Note: the PDK is modified. The flow below ran on IHP SG13G2 with a modified .lib file, in which the cells' delays, pin capacitances and power were randomly rescaled. The results are therefore not those of the original IHP SG13G2. The other PDK files (.lef, .gds, wire RC) are unchanged.

==> src/rtl/calc_pkg.sv <==
// Shared calculator types and constants: conversion FSM states, BCD sizing
// and the fixed requester indices of the binary-to-BCD scheduler.
package calc_pkg;

  typedef enum logic [1:0] {
    IDLE,
    SHIFT,
    DONE
  } conv_state_t;

  localparam int BCD_DIGITS = 10;
  localparam int DD_ADD3_TH = 5;

  localparam int REQ_OPA = 0;
  localparam int REQ_OPB = 1;
  localparam int REQ_RES = 2;

endpackage

==> src/rtl/bcd_dd_engine.sv <==
// Serial double-dabble datapath: the BCD field sits above the binary field in
// one shift register; each step corrects every nibble and shifts left by one.
module bcd_dd_engine
  import calc_pkg::*;
#(
  parameter int WIDTH  = 32,
  parameter int DIGITS = BCD_DIGITS
) (
  input  logic                clk,
  input  logic                rst_n,
  input  logic                load,
  input  logic [WIDTH-1:0]    load_val,
  input  logic                step,
  output logic [4*DIGITS-1:0] bcd
);

  localparam int SW = WIDTH + 4 * DIGITS;

  logic [SW-1:0] sr_reg;
  logic [SW-1:0] adj;
  logic [SW-1:0] sr_next;

  assign adj[WIDTH-1:0] = sr_reg[WIDTH-1:0];

  generate
    for (genvar gi = 0; gi < DIGITS; gi++) begin : g_nib
      logic [3:0] nib;
      assign nib = sr_reg[WIDTH + 4*gi +: 4];
      assign adj[WIDTH + 4*gi +: 4] = (nib >= 4'(DD_ADD3_TH)) ? nib + 4'd3 : nib;
    end
  endgenerate

  assign sr_next = adj << 1;

  // Exposes the post-step BCD field so the scheduler can register the result
  // on the same edge as the final step.
  assign bcd = sr_next[WIDTH +: 4*DIGITS];

  always_ff @(posedge clk or negedge rst_n) begin
    if (!rst_n) begin
      sr_reg <= '0;
    end else if (load) begin
      sr_reg <= {{(4*DIGITS){1'b0}}, load_val};
    end else if (step) begin
      sr_reg <= sr_next;
    end
  end

endmodule

==> src/rtl/bcd_conv_sched.sv <==
// Round-robin scheduler sharing one serial binary-to-BCD engine among the
// operand A, operand B and ALU result requesters.
module bcd_conv_sched
  import calc_pkg::*;
#(
  parameter int N_REQ  = 3,
  parameter int WIDTH  = 32,
  parameter int DIGITS = BCD_DIGITS
) (
  input  logic                       clk,
  input  logic                       rst_n,
  input  logic [N_REQ-1:0]           req_i,
  input  logic [N_REQ*WIDTH-1:0]     data_i,
  output logic [N_REQ-1:0]           gnt_o,
  output logic [N_REQ-1:0]           done_o,
  output logic [4*DIGITS-1:0]        bcd_o,
  output logic [$clog2(N_REQ)-1:0]   tag_o,
  output logic                       busy_o
);

  localparam int TW = $clog2(N_REQ);
  localparam int CW = $clog2(WIDTH + 1);

  // 10^DIGITS >= 2^WIDTH  <=>  DIGITS * log2(10) >= WIDTH
  generate
    if (longint'(DIGITS) * 64'sd3321928 < longint'(WIDTH) * 64'sd1000000) begin : g_bad_digits
      $error("bcd_conv_sched: DIGITS too small for WIDTH");
    end
  endgenerate

  conv_state_t       state_reg, state_next;
  logic [TW-1:0]     last_reg;
  logic [CW-1:0]     cnt_reg;
  logic [TW-1:0]     rr_pick;
  logic              rr_any;
  int                rr_idx;
  logic              load;
  logic              step;
  logic              last_step;
  logic [WIDTH-1:0]  load_val;
  logic [4*DIGITS-1:0] eng_bcd;

  // Scan from farthest to nearest offset so the nearest requester after last wins.
  always_comb begin
    rr_pick = last_reg;
    rr_any  = 1'b0;
    rr_idx  = 0;
    for (int i = N_REQ - 1; i >= 0; i--) begin
      rr_idx = (int'(last_reg) + 1 + i) % N_REQ;
      if (req_i[rr_idx]) begin
        rr_pick = TW'(rr_idx);
        rr_any  = 1'b1;
      end
    end
  end

  assign load_val  = data_i[int'(rr_pick)*WIDTH +: WIDTH];
  assign last_step = (cnt_reg == CW'(WIDTH - 1));

  always_ff @(posedge clk or negedge rst_n) begin
    if (!rst_n) state_reg <= IDLE;
    else        state_reg <= state_next;
  end

  always_comb begin
    state_next = state_reg;
    load       = 1'b0;
    step       = 1'b0;
    case (state_reg)
      IDLE: begin
        if (rr_any) begin
          load       = 1'b1;
          state_next = SHIFT;
        end
      end
      SHIFT: begin
        step = 1'b1;
        if (last_step) state_next = DONE;
      end
      DONE:    state_next = IDLE;
      default: state_next = IDLE;
    endcase
  end

  always_ff @(posedge clk or negedge rst_n) begin
    if (!rst_n) begin
      gnt_o    <= '0;
      last_reg <= TW'(N_REQ - 1);
      cnt_reg  <= '0;
      bcd_o    <= '0;
      tag_o    <= '0;
    end else begin
      if (load) begin
        gnt_o    <= N_REQ'(1) << rr_pick;
        last_reg <= rr_pick;
        cnt_reg  <= '0;
      end
      if (step) begin
        cnt_reg <= cnt_reg + 1'b1;
        if (last_step) begin
          bcd_o <= eng_bcd;
          tag_o <= last_reg;
        end
      end
      if (state_reg == DONE) gnt_o <= '0;
    end
  end

  // gnt_o is already the one-hot owner, so the done pulse reuses it.
  assign done_o = (state_reg == DONE) ? gnt_o : '0;
  assign busy_o = (state_reg != IDLE);

  bcd_dd_engine #(
    .WIDTH  (WIDTH),
    .DIGITS (DIGITS)
  ) u_engine (
    .clk      (clk),
    .rst_n    (rst_n),
    .load     (load),
    .load_val (load_val),
    .step     (step),
    .bcd      (eng_bcd)
  );

endmodule
==> config.mk <==
export PLATFORM = ihp-sg13g2
export DESIGN_NAME = bcd_conv_sched
export DESIGN_NICKNAME = d
export VERILOG_FILES = /design/src/rtl/calc_pkg.sv /design/src/rtl/bcd_dd_engine.sv /design/src/rtl/bcd_conv_sched.sv
export SDC_FILE = /design/constraint.sdc
export NUM_CORES = 1
export LEC_CHECK = 0
export BUFFER_PORTS_ARGS = -buffer_cell sg13g2_buf_1
export CORE_UTILIZATION = 55
export CTS_CLUSTER_SIZE = 5
export DETAILED_ROUTE_END_ITERATION = 7
export LIB_FILES = /design/modified/sg13g2_stdcell_typ_1p20V_25C.lib
export PLACE_DENSITY = 0.9
export SLEW_MARGIN = 20
export SYNTH_ARGS = -nofsm -noshare
export SYNTH_HDL_FRONTEND = slang
export SYNTH_HIERARCHICAL = 1
export SYNTH_SLANG_ARGS = --single-unit
==> constraint.sdc <==
create_clock -name clk -period 3.08 [get_ports clk]
set_input_delay 0.154 -clock clk [delete_from_list [all_inputs] [get_ports clk]]
set_output_delay 0.154 -clock clk [all_outputs]
set_load 0.03 [all_outputs]
==> ihp-sg13g2_excerpts/config.mk <==
# From ihp-sg13g2/config.mk (excerpt)
# A value set with ?= is a default, which the design's own settings replace.
export DONT_USE_CELLS += \
sg13g2_lgcp_1 \
sg13g2_sighold \
sg13g2_slgcp_1 \
sg13g2_dfrbp_2
export MIN_ROUTING_LAYER    ?= Metal2
export MAX_ROUTING_LAYER    ?= Metal5
==> ihp-sg13g2_excerpts/tech.lef <==
# From ihp-sg13g2/lef/sg13g2_tech.lef (excerpt)
LAYER Metal2
  TYPE ROUTING ;
  DIRECTION VERTICAL ;
  PITCH 0.48 ;
  WIDTH 0.20 ;
END Metal2
LAYER Metal3
  TYPE ROUTING ;
  DIRECTION HORIZONTAL ;
  PITCH 0.42 ;
  WIDTH 0.20 ;
END Metal3
LAYER Metal4
  TYPE ROUTING ;
  DIRECTION VERTICAL ;
  PITCH 0.48 ;
  WIDTH 0.20 ;
END Metal4
LAYER Metal5
  TYPE ROUTING ;
  DIRECTION HORIZONTAL ;
  PITCH 0.42 ;
  WIDTH 0.20 ;
END Metal5
# From ihp-sg13g2/lef/sg13g2_stdcell.lef (excerpt)
SITE CoreSite
  CLASS CORE ;
  SIZE 0.48 BY 3.78 ;
END CoreSite
==> ihp-sg13g2_excerpts/setRC.tcl <==
# From ihp-sg13g2/setRC.tcl (excerpt)
# Resistance in kohm and capacitance in pF, per um of wire. Final timing uses extracted values instead.
set_layer_rc -layer Metal2 -resistance 2.53519E-03 -capacitance 1.69121E-04
set_layer_rc -layer Metal3 -resistance 1.54329E-03 -capacitance 1.82832E-04
set_layer_rc -layer Metal4 -resistance 6.31424E-04 -capacitance 1.66454E-04
set_layer_rc -layer Metal5 -resistance 6.84051E-04 -capacitance 8.57431E-05
set_wire_rc -signal -resistance 2.07259E-03 -capacitance 1.73072E-04
set_wire_rc -clock -resistance 2.48603E-03 -capacitance 1.44812E-04
==> ihp-sg13g2_excerpts/modified/cells.lib <==
/* Modified .lib (not the original IHP SG13G2 values) */
/* Excerpt of the modified library that the flow read. Cells: for some kinds of gate, the type with
   the most instances after synthesis of run 1. Some cells of the worst setup path after layout of
   run 1 are included. Delay tables are given for some arcs of that path, cut to the rows and
   columns near its slews and loads. Of an arc's conditions, only those that set its delay on the
   path are kept. Further tables are examples, with their first few index points only. Everything
   else is left out. */
/* /design/modified/sg13g2_stdcell_typ_1p20V_25C.lib (modified) */
library (sg13g2_stdcell_typ_1p20V_25C) {
  delay_model : table_lookup;
  capacitive_load_unit (1,pf);
  leakage_power_unit : "1pW";
  time_unit : "1ns";
  voltage_unit : "1V";
  nom_voltage : 1.2;
  power_lut_template (POWER_7x7ds1) {
    variable_1 : input_transition_time;
    variable_2 : total_output_net_capacitance;
  }
  lu_table_template (TIMING_DELAY_7x7ds1) {
    variable_1 : input_net_transition;
    variable_2 : total_output_net_capacitance;
  }
  power_lut_template (passive_POWER_7x1ds1) {
    variable_1 : input_transition_time;
  }
  cell (sg13g2_a21oi_1) {
    area : 9.072;
    cell_leakage_power : 59.528;
    pin (Y) {
      direction : "output";
      function : "!((A1*A2)+B1)";
      max_capacitance : 0.3;
    }
    pin (A1) {
      direction : "input";
      capacitance : 0.00325503;
      rise_capacitance : 0.00322479;
      fall_capacitance : 0.00328527;
    }
    pin (A2) {
      direction : "input";
      capacitance : 0.00329345;
      rise_capacitance : 0.00334349;
      fall_capacitance : 0.00324341;
    }
    pin (B1) {
      direction : "input";
      capacitance : 0.00310855;
      rise_capacitance : 0.0031847;
      fall_capacitance : 0.00303241;
    }
  }
  cell (sg13g2_a221oi_1) {
    area : 14.5152;
    pin (Y) {
      direction : "output";
      function : "!((A1*A2)+(B1*B2)+C1)";
      max_capacitance : 0.3;
      timing () {
        related_pin : "A2";
        timing_sense : negative_unate;
        timing_type : combinational;
        when : "(A1 * B1 * !B2 * !C1)";
        cell_rise (TIMING_DELAY_7x7ds1) {
          index_1 ("0.0186, 0.0966");
          index_2 ("0.001, 0.0234");
          values ( \
            "0.198097, 0.531526", \
            "0.248643, 0.584171" \
          );
        }
      }
    }
    pin (A1) {
      direction : "input";
      capacitance : 0.00320387;
      rise_capacitance : 0.00317655;
      fall_capacitance : 0.0032312;
    }
    pin (A2) {
      direction : "input";
      capacitance : 0.00324267;
      rise_capacitance : 0.00329482;
      fall_capacitance : 0.00319053;
    }
    pin (B1) {
      direction : "input";
      capacitance : 0.00315849;
      rise_capacitance : 0.00314951;
      fall_capacitance : 0.00316748;
    }
    pin (B2) {
      direction : "input";
      capacitance : 0.00326224;
      rise_capacitance : 0.00333207;
      fall_capacitance : 0.00319242;
    }
    pin (C1) {
      direction : "input";
      capacitance : 0.00308437;
      rise_capacitance : 0.00316804;
      fall_capacitance : 0.0030007;
    }
  }
  cell (sg13g2_and2_1) {
    area : 9.072;
    cell_leakage_power : 86.6943;
    pin (X) {
      direction : "output";
      function : "(A*B)";
      max_capacitance : 0.3;
      timing () {
        related_pin : "A";
        timing_sense : positive_unate;
        timing_type : combinational;
        cell_rise (TIMING_DELAY_7x7ds1) {
          index_1 ("0.0186, 0.0966, 0.174");
          index_2 ("0.001, 0.0234");
          values ( \
            "0.0981203, 0.199921", \
            "0.145761, 0.249003", \
            "0.177024, 0.281489" \
          );
        }
      }
    }
    pin (A) {
      direction : "input";
      capacitance : 0.0033816;
      rise_capacitance : 0.00338401;
      fall_capacitance : 0.00337918;
    }
    pin (B) {
      direction : "input";
      capacitance : 0.00337304;
      rise_capacitance : 0.00344403;
      fall_capacitance : 0.00330204;
    }
  }
  cell (sg13g2_buf_1) {
    area : 7.2576;
    cell_leakage_power : 43.0236;
    pin (X) {
      direction : "output";
      function : "A";
      max_capacitance : 0.3;
      timing () {
        related_pin : "A";
        timing_sense : positive_unate;
        timing_type : combinational;
        cell_rise (TIMING_DELAY_7x7ds1) {
          index_1 ("0.0966, 0.174, 0.3294");
          index_2 ("0.0234, 0.039, 0.0648, 0.108");
          values ( \
            "0.161166, 0.208305, 0.285865, 0.415826", \
            "0.184441, 0.23149, 0.309181, 0.438968", \
            "0.21892, 0.265881, 0.343221, 0.472855" \
          );
        }
      }
    }
    pin (A) {
      direction : "input";
      capacitance : 0.0026029;
      rise_capacitance : 0.00263664;
      fall_capacitance : 0.00256916;
    }
  }
  cell (sg13g2_dfrbpq_1) {
    area : 48.9888;
    cell_leakage_power : 188.891;
    pin (Q) {
      direction : "output";
      function : "IQ";
      max_capacitance : 0.3;
      timing () {
        related_pin : "CLK";
        timing_sense : non_unate;
        timing_type : rising_edge;
        cell_fall (TIMING_DELAY_7x7ds1) {
          index_1 ("0.0186, 0.0966");
          index_2 ("0.0234, 0.039");
          values ( \
            "0.257215, 0.299789", \
            "0.303629, 0.346372" \
          );
        }
      }
    }
    pin (CLK) {
      direction : "input";
      capacitance : 0.00384986;
      rise_capacitance : 0.0041274;
      fall_capacitance : 0.00352605;
      internal_power () {
        rise_power (passive_POWER_7x1ds1) {
          index_1 ("0.0186, 0.0966");
          values ( \
            "0.0106049, 0.0102341" \
          );
        }
      }
    }
    pin (D) {
      direction : "input";
      capacitance : 0.00197327;
      rise_capacitance : 0.00195925;
      fall_capacitance : 0.00198731;
    }
    pin (RESET_B) {
      direction : "input";
      capacitance : 0.00707046;
      rise_capacitance : 0.00708426;
      fall_capacitance : 0.00705895;
    }
    ff (IQ,IQN) {
      clear : "RESET_B'";
      clocked_on : "CLK";
      next_state : "D";
    }
  }
  cell (sg13g2_inv_1) {
    area : 5.4432;
    cell_leakage_power : 28.3514;
    pin (Y) {
      direction : "output";
      function : "!(A)";
      max_capacitance : 0.3;
      timing () {
        related_pin : "A";
        timing_sense : negative_unate;
        timing_type : combinational;
        cell_rise (TIMING_DELAY_7x7ds1) {
          index_1 ("0.0186, 0.0966, 0.174");
          index_2 ("0.001, 0.0234, 0.039");
          values ( \
            "0.0359882, 0.14857, 0.22424", \
            "0.0697084, 0.222913, 0.301598", \
            "0.0865538, 0.281803, 0.369665" \
          );
        }
      }
    }
    pin (A) {
      direction : "input";
      capacitance : 0.00369901;
      rise_capacitance : 0.00376577;
      fall_capacitance : 0.00363227;
    }
  }
  cell (sg13g2_mux2_1) {
    area : 18.144;
    cell_leakage_power : 147.803;
    pin (X) {
      direction : "output";
      function : "(!S*A0)+(S*A1)";
      max_capacitance : 0.3;
      timing () {
        related_pin : "S";
        timing_sense : positive_unate;
        timing_type : combinational;
        when : "(!A0 * A1)";
        cell_rise (TIMING_DELAY_7x7ds1) {
          index_1 ("0.174, 0.3294");
          index_2 ("0.001, 0.0234");
          values ( \
            "0.146285, 0.222229", \
            "0.183306, 0.261844" \
          );
        }
      }
      internal_power () {
        related_pin : "S";
        rise_power (POWER_7x7ds1) {
          index_1 ("0.0186, 0.0966, 0.174");
          index_2 ("0.001, 0.0234");
          values ( \
            "0.00807833, 0.00841706", \
            "0.00799703, 0.00831859", \
            "0.00796926, 0.00822781" \
          );
        }
      }
    }
    pin (A0) {
      direction : "input";
      capacitance : 0.00275274;
      rise_capacitance : 0.00279478;
      fall_capacitance : 0.0027107;
    }
    pin (A1) {
      direction : "input";
      capacitance : 0.00285576;
      rise_capacitance : 0.00289763;
      fall_capacitance : 0.0028139;
    }
    pin (S) {
      direction : "input";
      capacitance : 0.00499981;
      rise_capacitance : 0.00504562;
      fall_capacitance : 0.00495399;
    }
  }
  cell (sg13g2_nand2_1) {
    area : 7.2576;
    cell_leakage_power : 38.9979;
    pin (Y) {
      direction : "output";
      function : "!(A*B)";
      max_capacitance : 0.3;
      timing () {
        related_pin : "B";
        timing_sense : negative_unate;
        timing_type : combinational;
        cell_fall (TIMING_DELAY_7x7ds1) {
          index_1 ("0.0186, 0.0966, 0.174");
          index_2 ("0.001, 0.0234, 0.039");
          values ( \
            "0.0445273, 0.162782, 0.243661", \
            "0.0758119, 0.209626, 0.291501", \
            "0.0939434, 0.249376, 0.335283" \
          );
        }
      }
    }
    pin (A) {
      direction : "input";
      capacitance : 0.00392486;
      rise_capacitance : 0.00398159;
      fall_capacitance : 0.00386814;
    }
    pin (B) {
      direction : "input";
      capacitance : 0.00405024;
      rise_capacitance : 0.0042106;
      fall_capacitance : 0.00388987;
    }
  }
  cell (sg13g2_nor2b_1) {
    area : 9.072;
    cell_leakage_power : 58.6161;
    pin (Y) {
      direction : "output";
      function : "!(A+!B_N)";
      max_capacitance : 0.3;
      timing () {
        related_pin : "B_N";
        timing_sense : positive_unate;
        timing_type : combinational;
        cell_fall (TIMING_DELAY_7x7ds1) {
          index_1 ("0.0966, 0.174");
          index_2 ("0.001, 0.0234");
          values ( \
            "0.115405, 0.184369", \
            "0.141318, 0.211507" \
          );
        }
      }
    }
    pin (A) {
      direction : "input";
      capacitance : 0.00321583;
      rise_capacitance : 0.00329712;
      fall_capacitance : 0.00313454;
    }
    pin (B_N) {
      direction : "input";
      capacitance : 0.00249252;
      rise_capacitance : 0.00252574;
      fall_capacitance : 0.00245931;
    }
  }
  cell (sg13g2_o21ai_1) {
    area : 9.072;
    cell_leakage_power : 55.7216;
    pin (Y) {
      direction : "output";
      function : "!((A1+A2)*B1)";
      max_capacitance : 0.3;
      timing () {
        related_pin : "B1";
        timing_sense : negative_unate;
        timing_type : combinational;
        when : "(!A1 * A2)";
        cell_rise (TIMING_DELAY_7x7ds1) {
          index_1 ("0.0186, 0.0966, 0.174");
          index_2 ("0.001, 0.0234, 0.039");
          values ( \
            "0.0369579, 0.146447, 0.220173", \
            "0.0704887, 0.207631, 0.28296", \
            "0.0881423, 0.258664, 0.340164" \
          );
        }
      }
      internal_power () {
        related_pin : "B1";
        rise_power (POWER_7x7ds1) {
          index_1 ("0.0186, 0.0966, 0.174");
          index_2 ("0.001, 0.0234, 0.039");
          values ( \
            "0.00153626, 0.00200214, 0.00199522", \
            "0.00139714, 0.00178803, 0.00182338", \
            "0.00153165, 0.00165681, 0.0017805" \
          );
        }
      }
    }
    pin (A1) {
      direction : "input";
      capacitance : 0.00350641;
      rise_capacitance : 0.00360275;
      fall_capacitance : 0.00341008;
    }
    pin (A2) {
      direction : "input";
      capacitance : 0.00347422;
      rise_capacitance : 0.00366864;
      fall_capacitance : 0.00327981;
    }
    pin (B1) {
      direction : "input";
      capacitance : 0.00333802;
      rise_capacitance : 0.0034316;
      fall_capacitance : 0.00324443;
    }
  }
  cell (sg13g2_or2_1) {
    area : 9.072;
    cell_leakage_power : 88.4691;
    pin (X) {
      direction : "output";
      function : "(A+B)";
      max_capacitance : 0.3;
      timing () {
        related_pin : "A";
        timing_sense : positive_unate;
        timing_type : combinational;
        cell_rise (TIMING_DELAY_7x7ds1) {
          index_1 ("0.0186, 0.0966");
          index_2 ("0.001, 0.0234, 0.039");
          values ( \
            "0.0682037, 0.148033, 0.200587", \
            "0.113172, 0.193634, 0.246252" \
          );
        }
      }
    }
    pin (A) {
      direction : "input";
      capacitance : 0.00293781;
      rise_capacitance : 0.00292657;
      fall_capacitance : 0.00294905;
    }
    pin (B) {
      direction : "input";
      capacitance : 0.00273357;
      rise_capacitance : 0.00279526;
      fall_capacitance : 0.00267187;
    }
  }
  cell (sg13g2_xnor2_1) {
    area : 14.5152;
    cell_leakage_power : 77.9068;
    pin (Y) {
      direction : "output";
      function : "!(A^B)";
      max_capacitance : 0.3;
      timing () {
        related_pin : "A";
        timing_sense : non_unate;
        timing_type : combinational;
        cell_rise (TIMING_DELAY_7x7ds1) {
          index_1 ("0.0186, 0.0966, 0.174");
          index_2 ("0.001, 0.0234");
          values ( \
            "0.0788743, 0.270302", \
            "0.11881, 0.316945", \
            "0.143618, 0.357232" \
          );
        }
      }
    }
    pin (A) {
      direction : "input";
      capacitance : 0.00747698;
      rise_capacitance : 0.00752112;
      fall_capacitance : 0.00743284;
    }
    pin (B) {
      direction : "input";
      capacitance : 0.00676745;
      rise_capacitance : 0.00679578;
      fall_capacitance : 0.00673912;
    }
  }
}
The following results are with the modified .lib, not the original.
The excerpt's cells in the synthesized netlist of run 1 --
Instances and area:
- dfrbpq_1 | number 127, area 6221.6 µm²
- o21ai_1 | number 113, area 1025.1 µm²
- mux2_1 | number 94, area 1705.5 µm²
- nand2_1 | number 73, area 529.8 µm²
- inv_1 | number 65, area 353.8 µm²
- nor2b_1 | number 63, area 571.5 µm²
- a21oi_1 | number 56, area 508.0 µm²
- buf_1 | number 55, area 399.2 µm²
- or2_1 | number 15, area 136.1 µm²
- and2_1 | number 14, area 127.0 µm²
- xnor2_1 | number 9, area 130.6 µm²
- a221oi_1 | number 1, area 14.5 µm²
- types not in the excerpt (19) | number 158, area 2103.9 µm²
- total | number 843, area 13826.7 µm²

Slew, load and delay along the final worst setup path of run 1 --
Loads are pin plus wire capacitance. Wire resistance can move a delay away from a plain table lookup.
Start of the path: path kind flip-flop to flip-flop, clock arrival at the launching flip-flop 0.4221 ns
Arcs:
- dfrbpq_1 | timing arc CLK->Q, transitions rise->fall, input wire delay 0.0000 ns, slew at the input 0.0269 ns, fanout 6, output load 0.0245 pF, cell delay 0.2650 ns
- nor2b_1 | timing arc B_N->Y, transitions fall->fall, input wire delay 0.0002 ns, slew at the input 0.0994 ns, fanout 1, output load 0.0045 pF, cell delay 0.1271 ns
- a221oi_1 | timing arc A2->Y, transitions fall->rise, input wire delay 0.0000 ns, slew at the input 0.0424 ns, fanout 1, output load 0.0088 pF, cell delay 0.3300 ns
- buf_1 | timing arc A->X, transitions rise->rise, input wire delay 0.0002 ns, slew at the input 0.2890 ns, fanout 4, output load 0.0282 pF, cell delay 0.2242 ns
- buf_1 | timing arc A->X, transitions rise->rise, input wire delay 0.0007 ns, slew at the input 0.1321 ns, fanout 6, output load 0.0351 pF, cell delay 0.2069 ns
- buf_1 | timing arc A->X, transitions rise->rise, input wire delay 0.0003 ns, slew at the input 0.1606 ns, fanout 6, output load 0.0337 pF, cell delay 0.2113 ns
- buf_1 | timing arc A->X, transitions rise->rise, input wire delay 0.0003 ns, slew at the input 0.1548 ns, fanout 8, output load 0.0476 pF, cell delay 0.2514 ns
- mux2_1 | timing arc S->X, transitions rise->rise, input wire delay 0.0003 ns, slew at the input 0.2148 ns, fanout 1, output load 0.0063 pF, cell delay 0.1742 ns
- nand2_1 | timing arc B->Y, transitions rise->fall, input wire delay 0.0001 ns, slew at the input 0.0458 ns, fanout 1, output load 0.0045 pF, cell delay 0.0749 ns
- o21ai_1 | timing arc B1->Y, transitions fall->rise, input wire delay 0.0001 ns, slew at the input 0.0820 ns, fanout 1, output load 0.0066 pF, cell delay 0.0971 ns
- nand2_1 | timing arc B->Y, transitions rise->fall, input wire delay 0.0001 ns, slew at the input 0.1535 ns, fanout 1, output load 0.0036 pF, cell delay 0.1068 ns
- o21ai_1 | timing arc B1->Y, transitions fall->rise, input wire delay 0.0000 ns, slew at the input 0.0734 ns, fanout 1, output load 0.0022 pF, cell delay 0.0673 ns
At the end point: arrival 2.5606 ns, data required time 3.3339 ns, slack 0.7733 ns

The following results are with the modified .lib, not the original.
==> results of run 1 <==
## area by class of cell
cell class,instances,share of cell area [%]
Clock buffer,50,9.64
Multi-Input combinational cell,557,37.7
Sequential cell,127,39.5
Inverter,66,2.29
Timing Repair Buffer,235,10.9
## logic make-up after synthesis
family / synth area share (%)
XOR/XNOR: 0.945
flip-flops: 45.0
AO/OA/AOI/OAI: 14.2
multiplexers: 12.3
AND/OR/NAND/NOR: 15.5
buffers and inverters: 12.1
## critical path, delay by kind of cell, from the launching register on
kind	cells	cell delay, ns
muxes	1	0.17
DFF	1	0.26
and+or+nand+nor	3	0.31
buffers and inverters	4	0.89
AOI/OAI and AO/OA	3	0.50
## cells in the final DEF, fill, tap and decap left out, drive strengths merged, types with 4 or more instances in the layout
cell	synthesis	final
mux2	94	94
xnor2	9	9
nor2b	63	63
buf	93	285
o21ai	113	113
nor2	37	37
a21o	4	4
nand2	82	82
and2	14	14
nand3	5	5
nand2b	25	25
inv	66	66
a22oi	21	21
a21oi	65	65
dfrbpq	127	127
or2	20	20
## through the flow
stage | std cells | power [mW] | util (%) | hold slack [ns]
final | 1035 | 7.56 | 64.3 | 0.111
after global routing | 1035 | 7.98 | 64.3 | 0.109
after CTS | 1035 | 7.59 | 64.3 | 0.0893
after detailed placement | 985 | 5.69 | 58.1 | 0.369
after global placement | 985 | 5.58 | 58.1 | 0.368
after floorplan | 843 | 5.41 | - | 0.273
## where the power goes
| group | internal, mW | switching, mW |
|---|---|---|
| clock network | 1.15 | 0.710 |
| logic | 0.891 | 1.37 |
| registers | 3.04 | 0.391 |
## worst min path at each step
stage	slack, ns	to	start	cells past startpoint
final	0.11	u_engine/sr_reg[8]	data_i[40]	5
after global routing	0.11	u_engine/sr_reg[14]	data_i[46]	5
after CTS	0.09	u_engine/sr_reg[8]	data_i[40]	5
after detailed placement	0.37	bcd_o[12]	bcd_o[12]	1
after global placement	0.37	bcd_o[19]	bcd_o[19]	1
after floorplan	0.27	bcd_o[0]	rst_n	0
## routing by layer
layer	GRT usage, %	routed length (um)	vias up
Metal1	-	-	3248
Metal2	22.1	12500	2665
Metal3	13.8	10800	136
Metal4	0.166	733	0
Metal5	0	0	-
==> metrics, run 1 <==
Slew headroom ~86%; Worst R2R Setup Slack 0.77 ns; dpl ws 0.777 ns; Critical Path Source Type register; Net count, final 1,137; Inserted Clock Buffers about 50; CP peak stage delay 0.33 ns; max reg flops a little over 70; Detailed Routing Iterations Pass 1 4; Syn. warnings 4; Arrival @ worst endpoint around 2.6 ns; synthesized area ~14,000 sq um; syn_area_per_cell 16.4 sq um; initial antenna violation count 0; clk buf depth 3; Hold Path Class input port to register; DR iter-0 viols just over 400; slowest CP cell a221oi_1; Storage cell area about 6200 sq um; detailed placement HPWL between 15,000 and 20,000 um; Worst R2R End u_engine/sr_reg[10]; crit-path most repeated cell buf_1; clk_skew around 0.0056 ns; peak fanout along the critical path 8; WL/cell ~23 um; ANT nets after route 0; fin crit period roughly 2.3 ns; Ant. Diodes 0; num tapcells 0; WS Path Type register to register; DIE WIDTH around 190 um; post-cts resize count 0; Final Cell Area around 16,000 sq um; critical path cell sequence nor2b_1 > a221oi_1 > buf_1 > buf_1 > buf_1 > buf_1 > mux2_1 > nand2_1 > o21ai_1 > nand2_1 > o21ai_1; Placed Area about 14,000 sq um; Cell Rows 41; core area around 24,000 sq um; Layout Area Growth over Synthesis 13.9%; Post-synth top cells dfrbpq_1 (127), o21ai_1 (113), mux2_1 (94); area of the multi-input gates between 5000 and 6000 sq um; area leader, netlist dfrbpq_1; layout cell share with drive strength beyond 1 8.02%; status complete, but fails checks; Congestion Overflow GR 0; crit path capture u_engine/sr_reg[10]; period utilization between 70% and 80%; routability cong. ~0.6; CP startpoint last_reg[0]; fmax roughly 430 MHz; H-tree Lvls 5; Cell Pwr Density ~480 nW/um^2; unrepaired setup endpoints after global routing no; DR DRC count 0; routed wire length 24,000 um; syn nets between 900 and 1,000; area share of the largest cell type after synthesis 45.0%; setup TNS after final layout 0 ns; post-synth cell types 31; vias in the first global route around 6,200; Synth Instances around 840; sequential fraction of the synthesis area between 40 and 50%; Slew Limit Fails 0; failing checks fanout limit; hold buffers post-CTS 0; Initial Util 56.5%; die area between 30,000 and 40,000 sq um; synth top area cells dfrbpq_1 (45%), mux2_1 (12%), o21ai_1 (7.4%); Worst Max-Slew Pin Slew 0.347 ns; clock transition at the registers of the reported paths approximately 0.030 ns; Final Hold Violating Endpoints 0; fill cell count 1,201; Final WS setup 0.773 ns; FF+latch count, synth 127; main flop type after synthesis dfrbpq_1; worst skew pair latency roughly 0.42 ns; max cap viols 0; largest net degree at the start of global routing 17; CTS tree built; Sink Count between 100 and 150; IO buf count 149; Setup Buffers After CTS 0; VDD IR max 0.00422 V; die extent in y 194 um; top-count cell post-synth dfrbpq_1; DR vias just over 6,000; routed vias/inst just under 6; Worst Path Required ~3.3 ns; nature of the critical path endpoint register; RR Startpoint last_reg[0]; Ports 150; first-pass GRT wire length around 39,000 um; gr usage total 8.81%; Final setup viols 0; Root Driver buf_8; R2R depth 11; Lkg Pwr around 370 nW; max-fanout violation count 1
No activity file was read; power rests on OpenSTA's default activity.
==> inputs of run 2 (changes only) <==
Settings changed: CORE_UTILIZATION 55 to 52, PLACE_DENSITY 0.9 to 0.89.
Clock period 3.08 ns to 1.9 ns, I/O delays scaled along.
The following results are with the modified .lib, not the original.
==> run 2 against run 1 <==
- the flow still finishes with violations (fanout limit)
- total power is 65% higher
- via count rose by 1.7%
- fmax up 29%
- setup slack got worse by 0.66 ns
- largest power group unchanged
- highest routed layer unchanged
==> metrics, run 2 (synthesized netlist as in run 1, its figures left out) <==
status complete, but fails checks; failing checks fanout limit; largest net degree at the start of global routing 17; Slew headroom 86.8%; dpl ws just over 0.07 ns; max cap viols 0; Cell Pwr Density approximately 770 nW/um^2; Root Driver buf_8; Cell Rows 42; worst min-delay path startpoint data_i[39]; routed vias/inst 5.83; DR DRC count 0; WL/cell roughly 24 um; Inserted Clock Buffers 49; Layout Area Growth over Synthesis 16.3%; worst skew pair latency 0.43 ns; nature of the critical path endpoint register; placed cells 997; first-pass GRT wire length ~40,000 um; Slew Limit Fails 0; die extent in y 198 um; WS Path Type register to register; DR vias between 6,000 and 7,000; vias in the first global route between 6,000 and 7,000; Arrival @ worst endpoint 2.03 ns; routed wire length ~25,000 um; most frequent cells in the layout buf_1 (215), dfrbpq_1 (126), o21ai_1 (113); fin crit period 1.79 ns; clock transition at the registers of the reported paths 0.03 ns; max-fanout violation count 1; DR iter-0 viols approximately 380; initial antenna violation count 0; IO buf count roughly 150; VDD IR max about 0.0090 V; Worst Path Required between 2 and 2.5 ns; area of the multi-input gates 5930 sq um; Lkg Pwr slightly above 400 nW; Ports 150; CP startpoint last_reg[0]; commonest non-fill, non-tap cell in the layout buf_1; CP peak stage delay 0.26 ns; core area roughly 26,000 sq um; clk buf depth 3; peak fanout along the critical path 7; Final setup viols 0; Sink Count around 130; period utilization ~94%; DIE WIDTH about 200 um; Critical Path Source Type register; Detailed Routing Iterations Pass 1 4; Final Core Density roughly 62%; slowest CP cell a221oi_1; Tot Pwr between 10 and 15 mW; routability cong. roughly 0.6; Congestion Overflow GR 0; CTS tree built; Storage cell area between 6000 and 7000 sq um; Worst Max-Slew Pin Slew 0.331 ns; max reg flops 72; H-tree Lvls 5; Initial Util 53.5%; critical path cell sequence nand2b_1 > a221oi_1 > buf_2 > buf_1 > mux2_1 > nand2_1 > o21ai_1 > nand2_1 > o21ai_1; Final Hold Violating Endpoints 0; fmax ~560 MHz; Final WS setup about 0.11 ns; unrepaired setup endpoints after global routing yes; fill cell count 1,250; ANT nets after route 0; layout cell share with drive strength beyond 1 11.7%; Ant. Diodes 0; clk_skew 0.00697 ns; Net count, final approximately 1,200; die area a little under 40,000 sq um; hold buffers post-CTS 0; detailed placement HPWL 19,000 um; gr usage total between 8 and 9%; Hold Path Class input port to register; num tapcells 0; Final Non-Filler Cells roughly 1,100; RR Startpoint last_reg[0]
## run 2: cell count changes in the layout (fill, tap and decap cells not counted), sizes merged
cell  previous run  this run
buf            285       304
## run 2: area by class of cell
class | count | share of cell area (%)
Clock buffer | 50 | 9.44
Inverter | 66 | 2.26
Multi-Input combinational cell | 557 | 36.9
Sequential cell | 127 | 38.7
Timing Repair Buffer | 254 | 12.7
## run 2: report_power, final
part | switching (mW) | internal, mW
clock network | 1.16 | 1.87
registers | 0.651 | 4.93
logic | 2.28 | 1.56
total | 4.09 | 8.36
## run 2: per-stage QoR
stage	setup TNS [ns]	hold WS [ns]	area [sq um]
after floorplan	0	0.214	13800
after global placement	0	0.367	14500
after detailed placement	0	0.371	14500
after CTS	0	0.0290	16000
after global routing	-0.175	0.0522	16100
final	0	0.0551	16100
## run 2: path summary, 6_finish.rpt
| check | slack, ns | cells past startpoint | endpoint |
|---|---|---|---|
| min | 0.06 | 5 | u_engine/sr_reg[7] |
| max in group asynchronous | 1.18 | 3 | u_engine/sr_reg[42] |
| min in group asynchronous | 0.11 | 1 | u_engine/sr_reg[47] |
| max | 0.11 | 9 | u_engine/sr_reg[27] |
| min reg2reg | 0.38 | 1 | bcd_o[18] |
| max reg2reg | 0.11 | 9 | u_engine/sr_reg[27] |
## run 2: metal layers
| metal | GRT usage (%) | wire length, um | part of all wire, % | vias up |
|---|---|---|---|---|
| Metal1 | - | - | - | 3283 |
| Metal2 | 20.9 | 12900 | 52 | 2731 |
| Metal3 | 14.0 | 11300 | 45 | 135 |
| Metal4 | 0.203 | 697 | 2.8 | 0 |
| Metal5 | 0 | 0 | 0 | - |
## run 2: worst max-delay path: cells and delay by family, from the launching register on
family,cells,cell delay [ns]
AO/OA/AOI/OAI,3,0.43
buffers and inverters,2,0.41
flip-flops,1,0.25
multiplexers,1,0.16
AND/OR/NAND/NOR,3,0.34
## run 2: repair_timing
| action | CTS | global route |
|---|---|---|
| setup buffers | 0 | 7 |
| setup endpoints to repair | 0 | 23 |
| gates resized for setup | 0 | 9 |
==> inputs of run 3 (changes only) <==
==> constraint.sdc (replaced) <==
create_clock -name clk -period 1.9 [get_ports clk]
set_input_delay 0.38 -clock clk [delete_from_list [all_inputs] [get_ports clk]]
set_output_delay 0.38 -clock clk [all_outputs]
set_load 0.03 [all_outputs]
The following results are with the modified .lib, not the original.
==> run 3 against run 2 <==
- the flow still finishes with violations (fanout limit)
- die area unchanged
- global-route usage down 0.24 points
- count of clock-buffer cells in the layout unchanged
- critical path type unchanged
- highest routed layer unchanged
==> metrics, run 3 (synthesized netlist as in run 1, its figures left out) <==
status complete, but fails checks; failing checks fanout limit; R2R depth 9; most frequent cells in the layout buf_1 (219), dfrbpq_1 (125), o21ai_1 (113); worst skew pair latency between 0.4 and 0.5 ns; Layout Area Growth over Synthesis 17.2%; DR vias around 6,100; CP startpoint last_reg[1]; Lkg Pwr approximately 410 nW; Worst R2R Setup Slack around 0.17 ns; routed vias/inst ~5.8; clk_skew slightly above 0.007 ns; dpl ws -0.0701 ns; setup TNS after final layout 0 ns; Slew Limit Fails 0; fmax slightly below 600 MHz; core area about 26,000 sq um; period utilization 91.0%; CTS tree built; Initial Util a little over half; first-pass GRT wire length 38,700 um; routed wire length around 25,000 um; Congestion Overflow GR 0; peak fanout along the critical path 8; Slew headroom between 80% and 90%; routability cong. about 0.61; Arrival @ worst endpoint between 1.5 and 2 ns; largest net degree at the start of global routing 17; Cell Pwr Density 768 nW/um^2; DIE WIDTH ~200 um; Placed Area 14,600 sq um; gr usage total 8.36%; RR Startpoint last_reg[1]; Root Driver buf_8; Net count, final between 1,000 and 1,500; Hold Path Class input port to asynchronous set/reset pin; detailed placement HPWL between 15,000 and 20,000 um; Worst R2R End u_engine/sr_reg[12]; die extent in y ~200 um; Final WS setup about 0.17 ns; Inserted Clock Buffers 49; WL/cell between 20 and 25 um; H-tree Lvls 5; IO buf count roughly 150; clock transition at the registers of the reported paths 0.03 ns; max reg flops 72; fin crit period approximately 1.7 ns; ANT nets after route 0; commonest non-fill, non-tap cell in the layout buf_1; DR iter-0 viols 339; VDD IR max roughly 0.0074 V; Hold Slack 0.332 ns; Final Hold Violating Endpoints 0; clk buf depth 3; max cap viols 0; Sink Count approximately 130; Worst Max-Slew Pin Slew 0.347 ns; placed cells roughly 1,000; Final setup viols 0; Final Non-Filler Cells roughly 1,100; DR DRC count 0; nature of the critical path endpoint register; Metal4 routed wirelength around 580 um; Cell Rows 42; vias in the first global route approximately 6,300; Worst Path Required approximately 2.2 ns; Ant. Diodes 0; Critical Path Source Type register; Final Cell Area 16,200 sq um; die area 39,200 sq um; Detailed Routing Iterations Pass 1 4; Ports 150; layout cell share with drive strength beyond 1 11.7%; max-fanout violation count 1; WS Path Type register to register; num tapcells 0; initial antenna violation count 0; Metal3 routed WL about 11,000 um; DRT Metal2 WL ~13,000 um; crit path capture u_engine/sr_reg[12]
[run 3: metal layers]
layer	global-route usage, %	share of wire, %	vias up
Metal5	0	0	-
Metal4	0.0451	2.3	0
Metal3	13.7	46	138
Metal2	20.4	51	2697
Metal1	-	-	3292
[run 3: worst max-delay path, stage by stage (launching register included)]
cell and delay (ns):
dfrbpq_2 0.25, and2_1 0.12, a221oi_1 0.29, buf_4 0.23, nand2b_2 0.09, buf_4 0.12, buf_2 0.10, o21ai_1 0.16
nand2_1 0.12, o21ai_1 0.07
[run 3: worst min-delay path by stage]
stage | to | slack, ns | depth (start not counted)
2_1_floorplan | cnt_reg[2] | 0.36 | 1
3_3_place_gp | bcd_o[8] | 0.37 | 1
3_5_place_dp | bcd_o[6] | 0.37 | 1
4_1_cts | u_engine/sr_reg[45] | 0.32 | 2
5_1_grt | u_engine/sr_reg[45] | 0.32 | 2
6_report | u_engine/sr_reg[52] | 0.33 | 2
[run 3: repair_timing]
action / in CTS / in global routing
hold buffers: 0 / 0
setup buffers: 0 / 6
resized for setup: 0 / 5
setup endpoints to repair: 0 / 39
[run 3: final cells by class]
| type | count | area (sq um) |
|---|---|---|
| flip-flops and latches | 127 | 6230 |
| clock buffers | 50 | 1520 |
| inverters | 66 | 363 |
| repair buffers | 257 | 2160 |
| fillers | 1271 | 9630 |
| multi-input cells | 557 | 5940 |
[run 3: power by group]
part	internal, mW	total (mW)	switching, mW
combinational	1.60	3.84	2.25
clock	1.87	3.04	1.17
sequential	4.94	5.57	0.635
[run 3: per-stage QoR]
stage	power, mW	utilization [%]
5_1_grt	13.2	62.7
4_1_cts	12.5	62.5
3_3_place_gp	9.22	56.6
3_5_place_dp	9.39	56.6
6_report	12.5	62.7
2_1_floorplan	8.77	-
